File: config.mk
export PLATFORM = ihp-sg13g2
export DESIGN_NAME = alu_sequencer
export DESIGN_NICKNAME = d
export VERILOG_FILES = /design/src/rtl/alu_sequencer.sv
export SDC_FILE = /design/constraint.sdc
export NUM_CORES = 1
export LEC_CHECK = 0
export BUFFER_PORTS_ARGS = -buffer_cell sg13g2_buf_4
export CAP_MARGIN = 20
export CORE_ASPECT_RATIO = 0.9
export CORE_MARGIN = 20
export CORE_UTILIZATION = 50
export DETAILED_ROUTE_END_ITERATION = 10
export PLACE_DENSITY = 0.84
export SKIP_LAST_GASP = 1
export SYNTH_ARGS = -nofsm -noshare
export SYNTH_HDL_FRONTEND = slang
export SYNTH_SLANG_ARGS = --single-unit
File: constraint.sdc
create_clock -name clk -period 1.6 [get_ports clk]
set_input_delay 0.24 -clock clk [delete_from_list [all_inputs] [get_ports clk]]
set_output_delay 0.24 -clock clk [all_outputs]
set_load 0.005 [all_outputs]
File: src/rtl/alu_sequencer.sv
// alu_sequencer: multi-cycle issue/capture sequencer in front of a combinational ALU.
// Accepts one operation per request handshake, holds the ALU inputs for the
// operation latency, captures the 35-bit result and offers it on a result handshake.
// Optional feature macro: ALU_SEQ_DIVZERO_TRAP_EN (traps divide-by-zero in IDLE).
module alu_sequencer #(
   parameter int unsigned MUL_LAT = 4,
   parameter int unsigned DIV_LAT = 8
) (
   input  logic        clk,
   input  logic        rst_n,
   input  logic        req_valid,
   output logic        req_ready,
   input  logic [31:0] req_op1,
   input  logic [31:0] req_op2,
   input  logic [5:0]  req_func,
   output logic [31:0] alu_op1,
   output logic [31:0] alu_op2,
   output logic [5:0]  alu_func,
   input  logic [34:0] alu_result,
   output logic        res_valid,
   input  logic        res_ready,
   output logic [34:0] res_data,
   output logic        res_illegal,
   output logic        busy
);

   localparam int unsigned DATA_W = 32;
   localparam int unsigned FUNC_W = 6;
   localparam int unsigned RES_W  = 35;
   localparam int unsigned CNT_W  = 4;

   localparam logic [FUNC_W-1:0] FN_ADD = 6'b100000;
   localparam logic [FUNC_W-1:0] FN_SUB = 6'b100010;
   localparam logic [FUNC_W-1:0] FN_MUL = 6'b011000;
   localparam logic [FUNC_W-1:0] FN_DIV = 6'b011010;
   localparam logic [FUNC_W-1:0] FN_AND = 6'b100100;
   localparam logic [FUNC_W-1:0] FN_OR  = 6'b100101;
   localparam logic [FUNC_W-1:0] FN_NOT = 6'b100111;

   // Result word returned for a trapped divide: overflow flag only.
   localparam logic [RES_W-1:0] DIVZERO_RES = {3'b100, 32'h0000_0000};

   typedef enum logic [1:0] {
      ST_IDLE = 2'd0,
      ST_EXEC = 2'd1,
      ST_DONE = 2'd2
   } state_e;

   state_e              state_q, state_d;
   logic [CNT_W-1:0]    cnt_q, cnt_d;
   logic [DATA_W-1:0]   alu_op1_q, alu_op1_d;
   logic [DATA_W-1:0]   alu_op2_q, alu_op2_d;
   logic [FUNC_W-1:0]   alu_func_q, alu_func_d;
   logic [RES_W-1:0]    res_data_q, res_data_d;
   logic                res_illegal_q, res_illegal_d;
   logic                req_ready_q, req_ready_d;
   logic                res_valid_q, res_valid_d;
   logic                busy_q, busy_d;

   logic                func_legal_c;
   logic [CNT_W-1:0]    func_lat_c;
   logic                div_trap_c;

   // Decode the requested function: legality and how long the ALU inputs are held.
   always_comb begin
      func_legal_c = 1'b0;
      func_lat_c   = CNT_W'(1);
      unique case (req_func)
         FN_ADD, FN_SUB, FN_AND, FN_OR, FN_NOT: begin
            func_legal_c = 1'b1;
         end
         FN_MUL: begin
            func_legal_c = 1'b1;
            func_lat_c   = CNT_W'(MUL_LAT);
         end
         FN_DIV: begin
            func_legal_c = 1'b1;
            func_lat_c   = CNT_W'(DIV_LAT);
         end
         default: begin
            func_legal_c = 1'b0;
         end
      endcase
   end

`ifdef ALU_SEQ_DIVZERO_TRAP_EN
   // Divide by zero is answered locally and never reaches the ALU.
   assign div_trap_c = (req_func == FN_DIV) && (req_op2 == '0);
`else
   // Divide by zero is issued to the ALU like any other divide.
   assign div_trap_c = 1'b0;
`endif

   // Next-state, datapath and registered-output logic.
   always_comb begin
      state_d       = state_q;
      cnt_d         = cnt_q;
      alu_op1_d     = alu_op1_q;
      alu_op2_d     = alu_op2_q;
      alu_func_d    = alu_func_q;
      res_data_d    = res_data_q;
      res_illegal_d = res_illegal_q;

      unique case (state_q)
         ST_IDLE: begin
            if (req_valid) begin
               if (div_trap_c) begin
                  res_data_d    = DIVZERO_RES;
                  res_illegal_d = 1'b0;
                  state_d       = ST_DONE;
               end else if (!func_legal_c) begin
                  res_data_d    = '0;
                  res_illegal_d = 1'b1;
                  state_d       = ST_DONE;
               end else begin
                  alu_op1_d  = req_op1;
                  alu_op2_d  = req_op2;
                  alu_func_d = req_func;
                  cnt_d      = func_lat_c;
                  state_d    = ST_EXEC;
               end
            end
         end
         ST_EXEC: begin
            cnt_d = cnt_q - CNT_W'(1);
            if (cnt_q == CNT_W'(1)) begin
               res_data_d    = alu_result;
               res_illegal_d = 1'b0;
               state_d       = ST_DONE;
            end
         end
         ST_DONE: begin
            if (res_ready) begin
               state_d = ST_IDLE;
            end
         end
         default: begin
            state_d = ST_IDLE;
         end
      endcase

      req_ready_d = (state_d == ST_IDLE);
      res_valid_d = (state_d == ST_DONE);
      busy_d      = (state_d != ST_IDLE);
   end

   // State, counter, ALU input and result registers.
   always_ff @(posedge clk or negedge rst_n) begin
      if (!rst_n) begin
         state_q       <= ST_IDLE;
         cnt_q         <= '0;
         alu_op1_q     <= '0;
         alu_op2_q     <= '0;
         alu_func_q    <= '0;
         res_data_q    <= '0;
         res_illegal_q <= 1'b0;
         req_ready_q   <= 1'b1;
         res_valid_q   <= 1'b0;
         busy_q        <= 1'b0;
      end else begin
         state_q       <= state_d;
         cnt_q         <= cnt_d;
         alu_op1_q     <= alu_op1_d;
         alu_op2_q     <= alu_op2_d;
         alu_func_q    <= alu_func_d;
         res_data_q    <= res_data_d;
         res_illegal_q <= res_illegal_d;
         req_ready_q   <= req_ready_d;
         res_valid_q   <= res_valid_d;
         busy_q        <= busy_d;
      end
   end

   assign req_ready   = req_ready_q;
   assign res_valid   = res_valid_q;
   assign busy        = busy_q;
   assign res_data    = res_data_q;
   assign res_illegal = res_illegal_q;
   assign alu_op1     = alu_op1_q;
   assign alu_op2     = alu_op2_q;
   assign alu_func    = alu_func_q;

endmodule

File: ihp-sg13g2_excerpts/config.mk
# Excerpt of ihp-sg13g2/config.mk
# The design's config.mk overrides what is set with ?=.
export DONT_USE_CELLS += \
sg13g2_lgcp_1 \
sg13g2_sighold \
sg13g2_slgcp_1 \
sg13g2_dfrbp_2
export MIN_ROUTING_LAYER    ?= Metal2
export MAX_ROUTING_LAYER    ?= Metal5
File: ihp-sg13g2_excerpts/tech.lef
# Excerpt of ihp-sg13g2/lef/sg13g2_tech.lef
LAYER Metal1
  TYPE ROUTING ;
  DIRECTION HORIZONTAL ;
  PITCH 0.42 ;
  WIDTH 0.16 ;
END Metal1
LAYER Metal2
  TYPE ROUTING ;
  DIRECTION VERTICAL ;
  PITCH 0.48 ;
  WIDTH 0.20 ;
END Metal2
LAYER Metal3
  TYPE ROUTING ;
  DIRECTION HORIZONTAL ;
  PITCH 0.42 ;
  WIDTH 0.20 ;
END Metal3
LAYER Metal4
  TYPE ROUTING ;
  DIRECTION VERTICAL ;
  PITCH 0.48 ;
  WIDTH 0.20 ;
END Metal4
LAYER Metal5
  TYPE ROUTING ;
  DIRECTION HORIZONTAL ;
  PITCH 0.42 ;
  WIDTH 0.20 ;
END Metal5
# Excerpt of ihp-sg13g2/lef/sg13g2_stdcell.lef
SITE CoreSite
  CLASS CORE ;
  SIZE 0.48 BY 3.78 ;
END CoreSite
File: ihp-sg13g2_excerpts/setRC.tcl
# Excerpt of ihp-sg13g2/setRC.tcl
# Resistance in kohm and capacitance in pF, per um of wire. Final timing uses extracted values instead.
set_layer_rc -layer Metal2 -resistance 2.53519E-03 -capacitance 1.69121E-04
set_layer_rc -layer Metal3 -resistance 1.54329E-03 -capacitance 1.82832E-04
set_layer_rc -layer Metal4 -resistance 6.31424E-04 -capacitance 1.66454E-04
set_layer_rc -layer Metal5 -resistance 6.84051E-04 -capacitance 8.57431E-05
set_wire_rc -signal -resistance 2.07259E-03 -capacitance 1.73072E-04
set_wire_rc -clock -resistance 2.48603E-03 -capacitance 1.44812E-04
File: ihp-sg13g2_excerpts/cells.lib
/* Parts of the Liberty data used for synthesis and timing (excerpt, values as in the source).
   Cells: for some kinds of gate, the type with the most total area after synthesis (run 1). It also
   covers part of the worst setup path after layout (run 1). Some of that path's arcs have their
   delay table, in full. Of an arc's conditions, only those that set its delay on the path are kept.
   Other cells, attributes and tables are omitted. */
/* ihp-sg13g2/lib/sg13g2_stdcell_typ_1p20V_25C.lib */
library (sg13g2_stdcell_typ_1p20V_25C) {
  delay_model : table_lookup;
  capacitive_load_unit (1,pf);
  leakage_power_unit : "1pW";
  time_unit : "1ns";
  voltage_unit : "1V";
  nom_temperature : 25;
  nom_voltage : 1.2;
  operating_conditions (sg13g2_stdcell_typ_1p20V_25C) {
    process : 1;
    temperature : 25;
    voltage : 1.2;
  }
  lu_table_template (TIMING_DELAY_7x7ds1) {
    variable_1 : input_net_transition;
    variable_2 : total_output_net_capacitance;
  }
  cell (sg13g2_a21o_1) {
    area : 12.7008;
    cell_leakage_power : 158.296;
    pin (X) {
      direction : "output";
      function : "((A1*A2)+B1)";
      max_capacitance : 0.3;
      timing () {
        related_pin : "B1";
        timing_sense : positive_unate;
        timing_type : combinational;
        when : "(A1 * !A2)";
        cell_rise (TIMING_DELAY_7x7ds1) {
          index_1 ("0.0186, 0.0966, 0.174, 0.3294, 0.6408, 1.263, 2.5074");
          index_2 ("0.001, 0.0234, 0.039, 0.0648, 0.108, 0.18, 0.3");
          values ( \
            "0.0528939, 0.119182, 0.162454, 0.234033, 0.353477, 0.552233, 0.883901", \
            "0.0869486, 0.154797, 0.198204, 0.269648, 0.389098, 0.588219, 0.919637", \
            "0.1082, 0.178382, 0.221807, 0.293328, 0.412742, 0.611809, 0.94361", \
            "0.137853, 0.21279, 0.256154, 0.327663, 0.447181, 0.64617, 0.977618", \
            "0.178423, 0.263195, 0.306937, 0.377996, 0.497731, 0.696729, 1.02797", \
            "0.22932, 0.331993, 0.376173, 0.446838, 0.56613, 0.765371, 1.09687", \
            "0.294517, 0.42102, 0.470715, 0.5439, 0.663556, 0.86313, 1.19448" \
          );
        }
      }
    }
    pin (A1) {
      direction : "input";
      capacitance : 0.00271758;
      rise_capacitance : 0.00270998;
      fall_capacitance : 0.00272519;
    }
    pin (A2) {
      direction : "input";
      capacitance : 0.00280734;
      rise_capacitance : 0.00285139;
      fall_capacitance : 0.00276328;
    }
    pin (B1) {
      direction : "input";
      capacitance : 0.00263163;
      rise_capacitance : 0.00269596;
      fall_capacitance : 0.00256731;
    }
  }
  cell (sg13g2_and2_1) {
    area : 9.072;
    pin (X) {
      direction : "output";
      function : "(A*B)";
      max_capacitance : 0.3;
      timing () {
        related_pin : "B";
        timing_sense : positive_unate;
        timing_type : combinational;
        cell_rise (TIMING_DELAY_7x7ds1) {
          index_1 ("0.0186, 0.0966, 0.174, 0.3294, 0.6408, 1.263, 2.5074");
          index_2 ("0.001, 0.0234, 0.039, 0.0648, 0.108, 0.18, 0.3");
          values ( \
            "0.0708644, 0.139707, 0.183297, 0.254913, 0.374553, 0.573992, 0.906072", \
            "0.101782, 0.171414, 0.21506, 0.286705, 0.406499, 0.60576, 0.938076", \
            "0.12286, 0.19369, 0.237393, 0.309169, 0.428788, 0.628273, 0.960245", \
            "0.153264, 0.226618, 0.270243, 0.341977, 0.461873, 0.661303, 0.993491", \
            "0.194895, 0.275986, 0.319144, 0.390797, 0.510158, 0.709518, 1.04161", \
            "0.249501, 0.343695, 0.388548, 0.460117, 0.57928, 0.778562, 1.11102", \
            "0.321032, 0.436225, 0.485923, 0.559083, 0.679413, 0.879465, 1.2122" \
          );
        }
      }
    }
    pin (A) {
      direction : "input";
      capacitance : 0.00254256;
      rise_capacitance : 0.00254437;
      fall_capacitance : 0.00254074;
    }
    pin (B) {
      direction : "input";
      capacitance : 0.00253612;
      rise_capacitance : 0.0025895;
      fall_capacitance : 0.00248274;
    }
  }
  cell (sg13g2_dfrbpq_1) {
    area : 48.9888;
    cell_leakage_power : 510.516;
    pin (Q) {
      direction : "output";
      function : "IQ";
      max_capacitance : 0.3;
    }
    pin (CLK) {
      direction : "input";
      capacitance : 0.00276968;
      rise_capacitance : 0.00296935;
      fall_capacitance : 0.00253673;
    }
    pin (D) {
      direction : "input";
      capacitance : 0.00141962;
      rise_capacitance : 0.00140953;
      fall_capacitance : 0.00142972;
    }
    pin (RESET_B) {
      direction : "input";
      capacitance : 0.00508666;
      rise_capacitance : 0.00509659;
      fall_capacitance : 0.00507838;
    }
    ff (IQ,IQN) {
      clear : "RESET_B'";
      clocked_on : "CLK";
      next_state : "D";
    }
  }
  cell (sg13g2_mux2_1) {
    area : 18.144;
    cell_leakage_power : 246.339;
    pin (X) {
      direction : "output";
      function : "(!S*A0)+(S*A1)";
      max_capacitance : 0.3;
    }
    pin (A0) {
      direction : "input";
      capacitance : 0.00278055;
      rise_capacitance : 0.00282301;
      fall_capacitance : 0.00273808;
    }
    pin (A1) {
      direction : "input";
      capacitance : 0.00288461;
      rise_capacitance : 0.0029269;
      fall_capacitance : 0.00284232;
    }
    pin (S) {
      direction : "input";
      capacitance : 0.00505031;
      rise_capacitance : 0.00509659;
      fall_capacitance : 0.00500403;
    }
  }
  cell (sg13g2_or2_1) {
    area : 9.072;
    pin (X) {
      direction : "output";
      function : "(A+B)";
      max_capacitance : 0.3;
      timing () {
        related_pin : "A";
        timing_sense : positive_unate;
        timing_type : combinational;
        cell_fall (TIMING_DELAY_7x7ds1) {
          index_1 ("0.0186, 0.0966, 0.174, 0.3294, 0.6408, 1.263, 2.5074");
          index_2 ("0.001, 0.0234, 0.039, 0.0648, 0.108, 0.18, 0.3");
          values ( \
            "0.0927283, 0.157376, 0.193404, 0.251186, 0.347438, 0.507274, 0.773598", \
            "0.122088, 0.187558, 0.223618, 0.281505, 0.377676, 0.537585, 0.803749", \
            "0.142595, 0.209748, 0.246085, 0.304107, 0.400403, 0.56034, 0.826462", \
            "0.172335, 0.242905, 0.279786, 0.338107, 0.434607, 0.594686, 0.861024", \
            "0.213307, 0.291009, 0.328787, 0.387454, 0.484162, 0.64445, 0.910705", \
            "0.26711, 0.357022, 0.396859, 0.456482, 0.553222, 0.713341, 0.979829", \
            "0.336375, 0.446058, 0.490839, 0.553883, 0.653295, 0.813734, 1.08136" \
          );
        }
      }
    }
    pin (A) {
      direction : "input";
      capacitance : 0.00246875;
      rise_capacitance : 0.0024593;
      fall_capacitance : 0.00247819;
    }
    pin (B) {
      direction : "input";
      capacitance : 0.00229712;
      rise_capacitance : 0.00234896;
      fall_capacitance : 0.00224527;
    }
  }
}
Cells and area after synthesis (run 1), for the excerpt's cell types
Instances and area
  dfrbpq_1: count 114, total area 5584.7 um^2
  mux2_1: count 67, total area 1215.6 um^2
  a21o_1: count 39, total area 495.3 um^2
  and2_1: count 37, total area 335.7 um^2
  or2_1: count 1, total area 9.1 um^2
  other types (21): count 78, total area 912.5 um^2
  total: count 336, total area 8553.0 um^2

Cell delays on the worst setup path of the routed design (run 1)
With extracted wires. A load is pins plus wire; the timer also models wire resistance, so a delay can differ from the table's value at that load.
Start of the path
  kind: reg-to-reg
  launch clock arrival: 0.4108 ns
Arc by arc
  dfrbpq_1: pins CLK to Q, edges rise to fall, wire delay to the input 0.0000 ns, input slew 0.0356 ns, load 0.0180 pF, cell delay 0.2039 ns, output arrival 0.6146 ns
  or2_1: pins A to X, edges fall to fall, wire delay to the input 0.0002 ns, input slew 0.0629 ns, load 0.0114 pF, cell delay 0.1397 ns, output arrival 0.7545 ns
  nor3_1: pins C to Y, edges fall to rise, wire delay to the input 0.0002 ns, input slew 0.0516 ns, load 0.0084 pF, cell delay 0.1321 ns, output arrival 0.8868 ns
  nor2b_1: pins B_N to Y, edges rise to rise, wire delay to the input 0.0001 ns, input slew 0.1405 ns, load 0.0226 pF, cell delay 0.2442 ns, output arrival 1.1310 ns
  buf_1: pins A to X, edges rise to rise, wire delay to the input 0.0006 ns, input slew 0.2039 ns, load 0.0347 pF, cell delay 0.2080 ns, output arrival 1.3396 ns
  buf_1: pins A to X, edges rise to rise, wire delay to the input 0.0010 ns, input slew 0.1478 ns, load 0.0354 pF, cell delay 0.1966 ns, output arrival 1.5373 ns
  and2_1: pins B to X, edges rise to rise, wire delay to the input 0.0010 ns, input slew 0.1504 ns, load 0.0077 pF, cell delay 0.1376 ns, output arrival 1.6759 ns
  a21o_1: pins B1 to X, edges rise to rise, wire delay to the input 0.0001 ns, input slew 0.0457 ns, load 0.0043 pF, cell delay 0.0745 ns, output arrival 1.7504 ns
At the end point
  arrival: 1.7505 ns
  data required time: 1.8972 ns
  slack: 0.1468 ns

==> run summary, run 1 <==
The library cells used most frequently in the layout, excluding fill and tap cells, are buf_4 (251), dfrbpq_1 (114), mux2_1 (67), dlygate4sd3_1 (42), a21o_1 (39). The remaining design rule violation count came out at 0. The required time of the critical path came out at 1.90 ns. In this run the power density over the cells is 789 mW/mm2.

The leakage power of the design came out at 355 nW. The total wire length is 22000 um. The delay of the slowest critical-path stage came out at 0.24 ns.

The routed design could run at a clock period as short as 1.45 ns. The starting DRC count in detailed routing came out at 158. The part of the total power dissipated in combinational logic came out at 22.9%.

Summing internal, switching and leakage power gives 0.0105 W. The critical path in this run is classified as reg2reg. The final instance count without filler cells came out at 685.

Prior to clock tree synthesis, the placed netlist has a worst setup slack of 0.167 ns. The worst setup path is launched from a flop. Based on the critical path, the design can be clocked at up to 688 MHz. The residual overflow from global routing is 0.

Setup violations remaining at the end of the flow were counted as 0. The parity-gate share of the synthesized area counting xor and xnor cells came out at 0%. The pin count of the biggest net entering global routing is 17. In this run the horizontal extent of the chip is 178 um.

The routed wire length per instance came out at 32.1 um. The initial core utilization came out at 51.5%. The routed layout has 3751 vias.

Once detailed placement completed, the half-perimeter wirelength came to 16200 um. The clock-pin slew reported for the worst setup and hold paths after clock tree synthesis is 0.04 ns. After floorplanning, the core was divided into 32 placement rows.

Cells fill 80.3% of the core in the end. Setup repair after global routing left no endpoint under its margin. The transition time of the tightest slew-check pin came out at 0.254 ns. The fraction of power spent switching nets came out at 19.9%. The signal on the critical path passes through or2_1 > nor3_1 > nor2b_1 > buf_1 > buf_1 > and2_1 > a21o_1.

The relative area change from synthesis to final layout came out at 55.8%. The height of the chip is 164 um. Wire segments on Metal4 add up to 412 um in the final route. The clock power share came out at 22.8%. Summing the areas of all compound-gate instances in the mapped netlist gives 8.08% of the synthesized area. The critical path contains buffers and inverters numbering 2 combined. The net count of the mapped netlist came out at 445. The instance count of the mapped netlist came out at 336. The relative slew slack is 89.9%. The post-cts resize count came out at 0. By instance count, the cell type seen most on the critical path is buf_1. The count of synthesis-stage warnings from yosys came out at 1. The clock insertion delay at the later pin of the skew report came out at 0.42 ns. The clock tree buffer depth came out at 3. The most common cell after layout, fill and taps aside is buf_4.

The synthesized area per cell is 25.5 um2. For this design the top-level I/O count stands at 218. The main combinational cell family by area after synthesis is multiplexers. The routed length on Metal3 is 8560 um. STA classifies the critical path endpoint as a flop. The worst-path cell with the longest stage delay is nor2b_1. The tightest min-delay check is of the in2reg type. The share of cell area taken by muxes after synthesis came out at 14.2%. The tap cell count is 0.

The max-fanout violation count is 1. The antenna cell count is 0. The critical path data arrival time is 1.75 ns. The maximum fanout along the worst path came out at 8. The number of synthesized register bits came out at 114. The count of max-cap constraint violations is 0.

The portion of the clock cycle consumed by the worst path in the final layout came out at 90.8%. The core box area is 0.0166 mm2. In this run, flip-flops and latches consume 54.3% of the power.

The total instance count after detailed placement is 580. The Metal2 layer wirelength in the final routing came out at 13000 um. The share of synthesized area occupied by flip-flops and latches is 65.3%. The number of global-route vias before repair came out at 3855. The clock sink total is 114. The area enclosed by the die boundary is 0.0292 mm2. The congestion estimate from routability-driven global placement came to 0.595.

For this run, the detailed router's first-pass iteration total came to 4. The final hold violation count was 0. The total count of max-transition violations in the final report came out at 0. The total routing usage reported by global routing is 9.14%. In this design, the largest share of critical-path delay is due to simple AND/OR/NAND/NOR gates.

The fraction of the mapped netlist area in simple logic gates came out at 7.19%. The final reports fail on fanout limit. The area of the mapped netlist came out at 0.00855 mm2. The clock tree from TritonCTS is done. The final total negative setup slack came out at 0 ns. The net switching power figure is 0.00209 W. The number of distinct library cells after synthesis came out at 26.

The setup skew after layout is 0.00861 ns. The count of buffers added on input and output ports is 217. The number of H-tree branching levels is 5. The net total in the final layout came out at 782. The number of buffers added by the clock tree synthesis step is 49.

The internal power contribution came out at 0.00843 W. Across all setup checks in the final design, the least slack found is 0.147 ns. The tree is rooted in a buf_4. Using the TritonRoute via totals, the vias-per-cell ratio works out to 5.48. The first-pass GRT wire length came out at 29200 um.

The fraction of final layout cells sized beyond drive strength 1 came out at 40.9%. The initial antenna violation count came to 0. The post-detailed-route count of antenna-violating nets came out at 0. The run finished, with violations left. The worst-case IR drop observed on VDD is 18.5 mV.
==> state kept, by name, indices dropped and copies added (netlist names) <==
name         flops
res_data        35
alu_op1         32
res_valid        1
state_q          1
req_ready        1
cnt_q            4
busy             1
res_illegal      1
alu_func         6
alu_op2         32
==> repair_timing <==
| item | 4_1_cts | 5_1_grt |
|---|---|---|
| endpoints found under the hold margin | 4 | 40 |
| setup buffers | 0 | 0 |
| hold buffers | 4 | 38 |
==> power by group through the flow <==
stage / clock network, W / logic (W) / registers (W)
3_3_place_gp: 0 / 0.00228 / 0.00570
3_5_place_dp: 0 / 0.00235 / 0.00572
4_1_cts: 0.00241 / 0.00236 / 0.00570
5_1_grt: 0.00258 / 0.00259 / 0.00578
6_report: 0.00240 / 0.00241 / 0.00571
2_1_floorplan: 0 / 0.000763 / 0.00564
==> synthesized netlist by cell type <==
library cell  number  area share [%]
dfrbpq_1         114              65
mux2_1            67              14
a21o_1            39             5.8
and2_1            37             3.9
o21ai_1           14             1.5
inv_1             10            0.64
nor2_1             8            0.68
buf_4              5            0.85
a21oi_1            4            0.42
buf_16             4             2.1
buf_2              4            0.42
buf_8              4             1.1
nand2_1            4            0.34
nand2b_1           4            0.42
a22oi_1            3            0.38
nor2b_1            3            0.32
nor3_1             3            0.32
and3_1             1            0.15
and4_1             1            0.17
buf_1              1           0.085
nand3_1            1            0.11
nand3b_1           1            0.15
nand4_1            1            0.13
nor4_1             1            0.13
nor4_2             1            0.25
or2_1              1            0.11
==> final timing paths <==
path                              from      endpoint  slack (ns)  cells past startpoint
min                        req_op2[18]   alu_op2[18]        0.02                      2
min reg2reg                alu_func[5]   alu_func[5]        0.30                      2
max                           cnt_q[2]  res_data[27]        0.15                      7
max in group asynchronous        rst_n  res_data[11]        0.73                      4
max reg2reg                   cnt_q[2]  res_data[27]        0.15                      7
min in group asynchronous        rst_n    alu_op1[2]        0.40                      2
==> per-layer routing <==
layer	track usage (%)	vias to the layer above	part of all wire (%)
Metal1	-	1941	-
Metal3	13.6	69	39
Metal5	0	-	0
Metal2	24.3	1741	59
Metal4	0	0	1.9
==> per-stage QoR <==
stage / cell area [um2] / hold slack (ns)
finish: 13300 / 0.0176
global route: 13300 / -0.00366
CTS: 12700 / 0.000385
detailed placement: 11700 / 0.287
global placement: 11700 / 0.279
floorplan: 8550 / 0.270
==> logic make-up after synthesis <==
group	after synthesis
flops	114
mux	67
simple gates	67
compound gates	60
buf+inv	28
==> final cells by class <==
cell class,instances,area [um2]
Inverter,10,54.4
Clock buffer,49,856
Fill cell,574,3280
Timing Repair Buffer,304,4230
Sequential cell,114,5580
Clock inverter,14,76.2
Multi-Input combinational cell,194,2520
Note: power is estimated with default switching activity, not from simulation.
==> run 2: changes to the inputs <==
--- a/config.mk
+++ b/config.mk
@@ -5,13 +5,13 @@
 export SDC_FILE = /design/constraint.sdc
 export NUM_CORES = 1
 export LEC_CHECK = 0
-export BUFFER_PORTS_ARGS = -buffer_cell sg13g2_buf_4
 export CAP_MARGIN = 20
 export CORE_ASPECT_RATIO = 0.9
 export CORE_MARGIN = 20
 export CORE_UTILIZATION = 50
 export DETAILED_ROUTE_END_ITERATION = 10
-export PLACE_DENSITY = 0.84
+export DONT_BUFFER_PORTS = 1
+export PLACE_DENSITY = 0.69
 export SKIP_LAST_GASP = 1
 export SYNTH_ARGS = -nofsm -noshare
 export SYNTH_HDL_FRONTEND = slang
==> run 2 against run 1 <==
The run still ends with fanout limit unresolved. Sequential share of layout area increased by 7.3 points. Sequential cell count unchanged. Design area down 15%. Via count down 9.0%. Register-to-register slack improved by 0.13 ns. Critical path type unchanged.
==> run summary, run 2 (synthesized netlist as in run 1, its figures left out) <==
Run status: complete, but fails checks (unchanged). Failing checks: fanout limit (unchanged). The sink of the worst hold path is res_illegal (was alu_op2[18]).

The time the worst path needs with I/O delays and setup is 1.32 ns (was 1.45 ns). Setup repair after global routing missed its margin: false (unchanged). The total number of placement rows was 32 (unchanged).

The post-cts resize count came out at 0 (unchanged). The portion of the clock cycle consumed by the worst path in the final layout is 82.8% (was 90.8%). The required time of the critical path came out at 1.89 ns (was 1.90 ns). The footprint of the flip-flops and latches came out at 0.00558 mm2 (unchanged). The clock sink total is 114 (unchanged). The residual overflow from global routing came to 0 (unchanged). The setup skew after layout is 0.0129 ns (was 0.00861 ns). The transition time of the tightest slew-check pin came to 0.732 ns (was 0.254 ns). The net total in the final layout is 637 (was 782).

The clock tree buffer depth came out at 3 (unchanged). The startpoint class of the critical path is a flop (unchanged). The critical register-to-register path startpoint is cnt_q[2] (unchanged). The detailed-placement wirelength estimate was 12600 um (was 16200 um). The average via count per standard cell came out at 6.32 (was 5.48).

The most common cell after layout, fill and taps aside is dlygate4sd3_1 (was buf_4). The starting DRC count in detailed routing came out at 177 (was 158). The total setup violations reported at the end of the flow is 0 (unchanged).

The internal power contribution came to 0.00751 W (was 0.00843 W). The flip-flop count of the largest register after layout came out at 35 (unchanged). The total count of max-transition violations in the final report is 0 (unchanged).

The endpoint kind of the worst setup timing path is a flop (unchanged). The summed area of non-filler cells in the final layout came out at 0.0114 mm2 (was 0.0133 mm2). The maximum vdd ir drop is 15.5 mV (was 18.5 mV). The height of the chip came out at 164 um (unchanged).

The clock-pin slew reported for the worst setup and hold paths after clock tree synthesis is 0.04 ns (about the same). The fraction of final layout cells sized beyond drive strength 1 is 10.6% (was 40.9%). The count of max-cap constraint violations came out at 0 (unchanged). The number of port buffers is 0 (was 217). The maximum fanout along the worst path came to 8 (unchanged). The area enclosed by the die boundary was 0.0292 mm2 (unchanged). The path depth of the worst reg2reg path came out at 7 (unchanged). The capture point of the worst reg-to-reg path is res_data[31] (was res_data[27]). The type of the tightest min-delay check is in2reg (unchanged). The count of cells along the worst hold path is 4 (was 2). The total wire length is 22400 um (was 22000 um). The leakage power of the design came out at 446 nW (was 355 nW).

The core box area came out at 0.0166 mm2 (unchanged). The overall die width is 178 um (unchanged). The post-placement cell area is 0.00841 mm2 (was 0.0117 mm2). The initial antenna violation count came out at 0 (unchanged). The relative area change from synthesis to final layout came to 32.8% (was 55.8%). The power density over the cells came out at 835 mW/mm2 (was 789 mW/mm2). The total routing usage reported by global routing was 9.07% (was 9.14%). The library cell used as clock root buffer was buf_4 (unchanged). The part of the total power dissipated in combinational logic came out at 11.9% (was 22.9%). The detailed-route via count is 3413 (was 3751). The net switching power figure came out at 0.00197 W (was 0.00209 W).

The total iterations of the first detailed-routing run is 4 (unchanged). The placer congestion estimate came to 0.590 (was 0.595). The clock power share came out at 25.7% (was 22.8%). The category of the most critical setup path is reg2reg (unchanged). The pin count of the biggest net entering global routing came out at 60 (was 17).

The reg-to-reg setup timing slack was 0.28 ns (was 0.15 ns). The number of filler instances in the final layout is 655 (was 574). The share of power burned in registers is 62.4% (was 54.3%). The remaining design rule violation count came out at 0 (unchanged).

The tap cell count came out at 0 (unchanged). The final hold violation count is 0 (unchanged). The relative slew slack is 70.8% (was 89.9%). The startpoint of the tightest hold check path is req_valid (was req_op2[18]). The number of global-route vias before repair came out at 3416 (was 3855). The boundary pin count came out at 218 (unchanged). The fraction of power spent switching nets came out at 20.8% (was 19.9%). The number of H-tree branching levels came to 5 (unchanged). The final total negative setup slack came out at 0 ns (unchanged). The peak clock frequency supported by timing is 755 MHz (was 688 MHz). The area of combinational cells with multiple inputs is 0.00252 mm2 (unchanged). The post-detailed-route count of antenna-violating nets is 0 (unchanged). The clock insertion delay at the later pin of the skew report is 0.43 ns (was 0.42 ns). Commonest cells after routing, fill and taps aside: dlygate4sd3_1 (119), dfrbpq_1 (114), mux2_1 (67), a21o_1 (39), and2_1 (37) (was buf_4 (251), dfrbpq_1 (114), mux2_1 (67), dlygate4sd3_1 (42), a21o_1 (39)).

The critical path data arrival time came to 1.62 ns (was 1.75 ns). The clock tree from TritonCTS was done (unchanged). The antenna cell count was 0 (unchanged).

The routed wire length per instance is 41.5 um (was 32.1 um). The number of buffers added by the clock tree synthesis step came to 49 (unchanged). The first-pass GRT wire length came to 28500 um (was 29200 um). The initial core utilization is 51.5% (unchanged). The max-fanout violation count is 2 (was 1).
## run 2: what timing repair did
action                     in CTS  in global routing
hold buffers                  101                 18
setup endpoints to repair       0                  0
setup buffers                   0                  0
hold endpoints to repair      154                 10
## run 2: area by class of cell
type,count,area share (%)
flip-flops and latches,114,49.2
inverters,10,0.479
clock inverters,14,0.671
clock buffers,49,7.54
repair buffers,159,19.9
multi-input cells,194,22.2
## run 2: power by group through the flow
stage          Sequential, W  Clock (W)  Combinational (W)
2_1_floorplan        0.00564          0           0.000763
3_3_place_gp         0.00592          0           0.000806
3_5_place_dp         0.00591          0           0.000845
4_1_cts              0.00589    0.00240            0.00102
5_1_grt              0.00601    0.00261            0.00122
6_report             0.00592    0.00244            0.00113
## run 2: stage by stage
stage / utilization (%) / std cells / hold WS, ns / power (W) / setup WS, ns
floorplan: - / 336 / 0.270 / 0.00641 / 0.457
global placement: 50.7 / 349 / 0.304 / 0.00673 / 0.235
detailed placement: 50.7 / 349 / 0.312 / 0.00675 / 0.139
CTS: 66.2 / 513 / -0.0268 / 0.00932 / 0.0678
global route: 68.4 / 540 / 0.0219 / 0.00985 / 0.159
finish: 68.4 / 540 / 0.0477 / 0.00948 / 0.275
## run 2: critical path: stages (launching register included)
cell	delay, ns
dfrbpq_1	0.20
or2_1	0.11
nor3_1	0.05
buf_1	0.09
and2_1	0.08
o21ai_1	0.24
buf_1	0.24
a21o_1	0.17
## run 2: per-layer routing
layer   wire length, um  vias up  GRT usage, %  share of wire [%]
Metal1                -     1658             -                  -
Metal5                0        -             0                  0
Metal3             9730      107          14.1                 43
Metal4             1020        0         0.222                4.5
Metal2            11700     1648          23.1                 52
## run 2: worst max-delay path by stage
stage | startpoint | end | slack, ns | cells past startpoint
6_report | cnt_q[2] | res_data[31] | 0.28 | 7
5_1_grt | res_valid | res_data[31] | 0.16 | 7
4_1_cts | rst_n | res_data[15] | 0.07 | 1
3_5_place_dp | req_func[0] | alu_op2[0] | 0.14 | 7
3_3_place_gp | req_func[0] | alu_op1[30] | 0.23 | 7
2_1_floorplan | req_func[2] | res_data[10] | 0.46 | 7
==> run 3: changes to the inputs <==
==> constraint.sdc (replaced) <==
create_clock -name clk -period 1.4 [get_ports clk]
set_input_delay 0.21 -clock clk [delete_from_list [all_inputs] [get_ports clk]]
set_output_delay 0.21 -clock clk [all_outputs]
set_load 0.005 [all_outputs]
==> run 3 against run 2 <==
The flow finishes with violations (hold timing, fanout limit). Count of clock-buffer cells in the layout did not move. Clock skew fell by 0.0048 ns. Critical path depth increased by 1. Wire length fell by 12%. Sequential cell count stayed put. Highest routed layer unchanged. Critical path type unchanged. Fmax rose by 4.3%. Register-to-register slack got worse by 0.15 ns. Sequential share of layout area up 0.70 points. Die area is the same. Sequential power is 13% higher.
==> run summary, run 3 (synthesized netlist as in run 1, its figures left out) <==
The number of H-tree branching levels is 5 (unchanged). The remaining design rule violation count is 0 (unchanged). The boundary pin count came out at 218 (unchanged). The relative area change from synthesis to final layout came out at 30.9% (was 32.8%).

The number of global-route vias before repair is 3404 (was 3416). The residual overflow from global routing is 0 (unchanged). The pin count of the biggest net entering global routing is 115 (was 60).

The post-detailed-route count of antenna-violating nets came to 0 (unchanged). The number of port buffers came to 0 (unchanged). The portion of the clock cycle consumed by the worst path in the final layout came out at 90.7% (was 82.8%).

The relative slew slack came out at 66.7% (was 70.8%). The detailed-route via count is 3246 (was 3413). The setup skew after layout is 0.00814 ns (was 0.0129 ns). The height of the chip was 164 um (unchanged).

The worst setup slack before clock tree synthesis came out at 0.0391 ns (was 0.139 ns). The total wire length came out at 19800 um (was 22400 um). The category of the most critical setup path was reg2reg (unchanged). The startpoint class of the critical path is a flop (unchanged). The most common cell after layout, fill and taps aside was dfrbpq_1 (was dlygate4sd3_1).

The total setup violations reported at the end of the flow came out at 0 (unchanged). The count of max-cap constraint violations is 0 (unchanged). The smallest setup slack after layout was 0.130 ns (was 0.275 ns). The transition time of the tightest slew-check pin came to 0.834 ns (was 0.732 ns).

The maximum vdd ir drop is 29.2 mV (was 15.5 mV). The total count of max-transition violations in the final report is 0 (unchanged). The clock-pin slew reported for the worst setup and hold paths after clock tree synthesis is 0.04 ns (about the same).

Run status: complete, but fails checks (unchanged). The placer congestion estimate is 0.600 (was 0.590). The clock insertion delay at the later pin of the skew report is 0.42 ns (was 0.43 ns). The number of buffers added by the clock tree synthesis step is 49 (unchanged). The path depth of the worst reg2reg path is 8 (was 7). The starting DRC count in detailed routing is 128 (was 177). The worst hold slack across all endpoints is -0.0927 ns (was 0.0477 ns).

The endpoint kind of the worst setup timing path is a flop (unchanged). The initial antenna violation count is 0 (unchanged). The initial core utilization came to 51.5% (unchanged).

The footprint of the flip-flops and latches is 0.00558 mm2 (unchanged). The Metal2 layer wirelength in the final routing came out at 10700 um (was 11700 um). The clock tree from TritonCTS is done (unchanged). The net total in the final layout came to 617 (was 637). The first-pass GRT wire length is 28000 um (was 28500 um). Setup repair after global routing missed its margin: false (unchanged).

The flip-flop count of the largest register after layout came out at 35 (unchanged). The total number of placement rows is 32 (unchanged). The total routing usage reported by global routing is 8.91% (was 9.07%). The tap cell count came to 0 (unchanged). The routed wire length per instance came out at 38.2 um (was 41.5 um). The antenna cell count is 0 (unchanged).

The routed length on Metal3 is 8790 um (was 9730 um). The maximum fanout along the worst path is 8 (unchanged). The type of the tightest min-delay check was in2async (was in2reg). The clock sink total is 114 (unchanged).

The reg-to-reg setup timing slack was 0.13 ns (was 0.28 ns). The peak clock frequency supported by timing came out at 788 MHz (was 755 MHz). The core box area is 0.0166 mm2 (unchanged). The overall die width came out at 178 um (unchanged).

The area of combinational cells with multiple inputs came to 0.00253 mm2 (was 0.00252 mm2). Commonest cells after routing, fill and taps aside: dfrbpq_1 (114), dlygate4sd3_1 (106), mux2_1 (67), a21o_1 (39), and2_1 (37) (was dlygate4sd3_1 (119), dfrbpq_1 (114), mux2_1 (67), a21o_1 (39), and2_1 (37)). The critical path data arrival time is 1.57 ns (was 1.62 ns). The average via count per standard cell came out at 6.24 (was 6.32). The clock tree buffer depth was 3 (unchanged). The final total negative setup slack is 0 ns (unchanged).

The detailed-placement wirelength estimate is 12600 um (about the same). The fraction of final layout cells sized beyond drive strength 1 came out at 12.9% (was 10.6%). The time the worst path needs with I/O delays and setup is 1.27 ns (was 1.32 ns).

The max-fanout violation count came out at 2 (unchanged). The total iterations of the first detailed-routing run came to 4 (unchanged). The number of filler instances in the final layout came out at 672 (was 655). The area enclosed by the die boundary came out at 0.0292 mm2 (unchanged). Failing checks: hold timing, fanout limit (was fanout limit). The library cell used as clock root buffer is buf_4 (unchanged).

The required time of the critical path came out at 1.70 ns (was 1.89 ns). The critical register-to-register path startpoint is cnt_q[2] (unchanged). The power density over the cells came out at 954 mW/mm2 (was 835 mW/mm2).

The amount of wire on Metal4 after detailed routing was 321 um (was 1020 um). The final hold violation count came out at 83 (was 0). The capture point of the worst reg-to-reg path was res_data[25] (was res_data[31]). The leakage power of the design came to 452 nW (was 446 nW).
## run 3: how the worst max path moves through the flow
stage	to	cells past startpoint	slack (ns)	start
2_1_floorplan	res_data[10]	7	0.29	req_func[2]
3_3_place_gp	alu_op1[5]	6	0.11	req_func[0]
3_5_place_dp	res_data[31]	7	0.04	cnt_q[2]
4_1_cts	res_data[31]	7	0.008	cnt_q[2]
5_1_grt	res_data[25]	7	0.03	cnt_q[2]
6_report	res_data[25]	8	0.13	cnt_q[2]
## run 3: report_power, final
| part | switching, W | internal (W) | total (W) |
|---|---|---|---|
| combinational | 0.000428 | 0.000815 | 0.00124 |
| clock | 0.00101 | 0.00172 | 0.00274 |
| sequential | 0.000647 | 0.00606 | 0.00670 |
## run 3: worst max-delay path, cell delays in order (launching register included)
cell	delay, ns
dfrbpq_1	0.20
or2_1	0.14
nor3_2	0.12
buf_1	0.11
and2_1	0.09
o21ai_1	0.09
buf_8	0.11
buf_1	0.13
a21o_1	0.15
## run 3: metal layers
layer / share of wire [%] / vias to the layer above / track usage, %
Metal1: - / 1620 / -
Metal2: 54 / 1565 / 22.9
Metal3: 44 / 61 / 13.8
Metal4: 1.6 / 0 / 0
Metal5: 0 / - / 0
## run 3: stage by stage
step	instances	power, W	util (%)	hold WS, ns	area [um2]
floorplan	336	0.00732	-	0.270	8550
global placement	351	0.00772	51.3	0.298	8520
detailed placement	351	0.00776	51.3	0.304	8520
CTS	515	0.0107	66.8	-0.0657	11100
global route	520	0.0111	67.4	-0.0807	11200
finish	520	0.0107	67.4	-0.0927	11200
## run 3: repair_timing
item / in CTS / in global routing
setup endpoints to repair: 0 / 29
endpoints found under the hold margin: 217 / 36
hold buffers: 101 / 5
resized for setup: 0 / 3
setup buffers: 0 / 0
## run 3: final cells by class
cell class	count	share of cell area, %
repair buffers	139	18.7
clock buffers	49	7.65
flip-flops and latches	114	49.9
inverters	10	0.486
clock inverters	14	0.681
multi-input cells	194	22.6
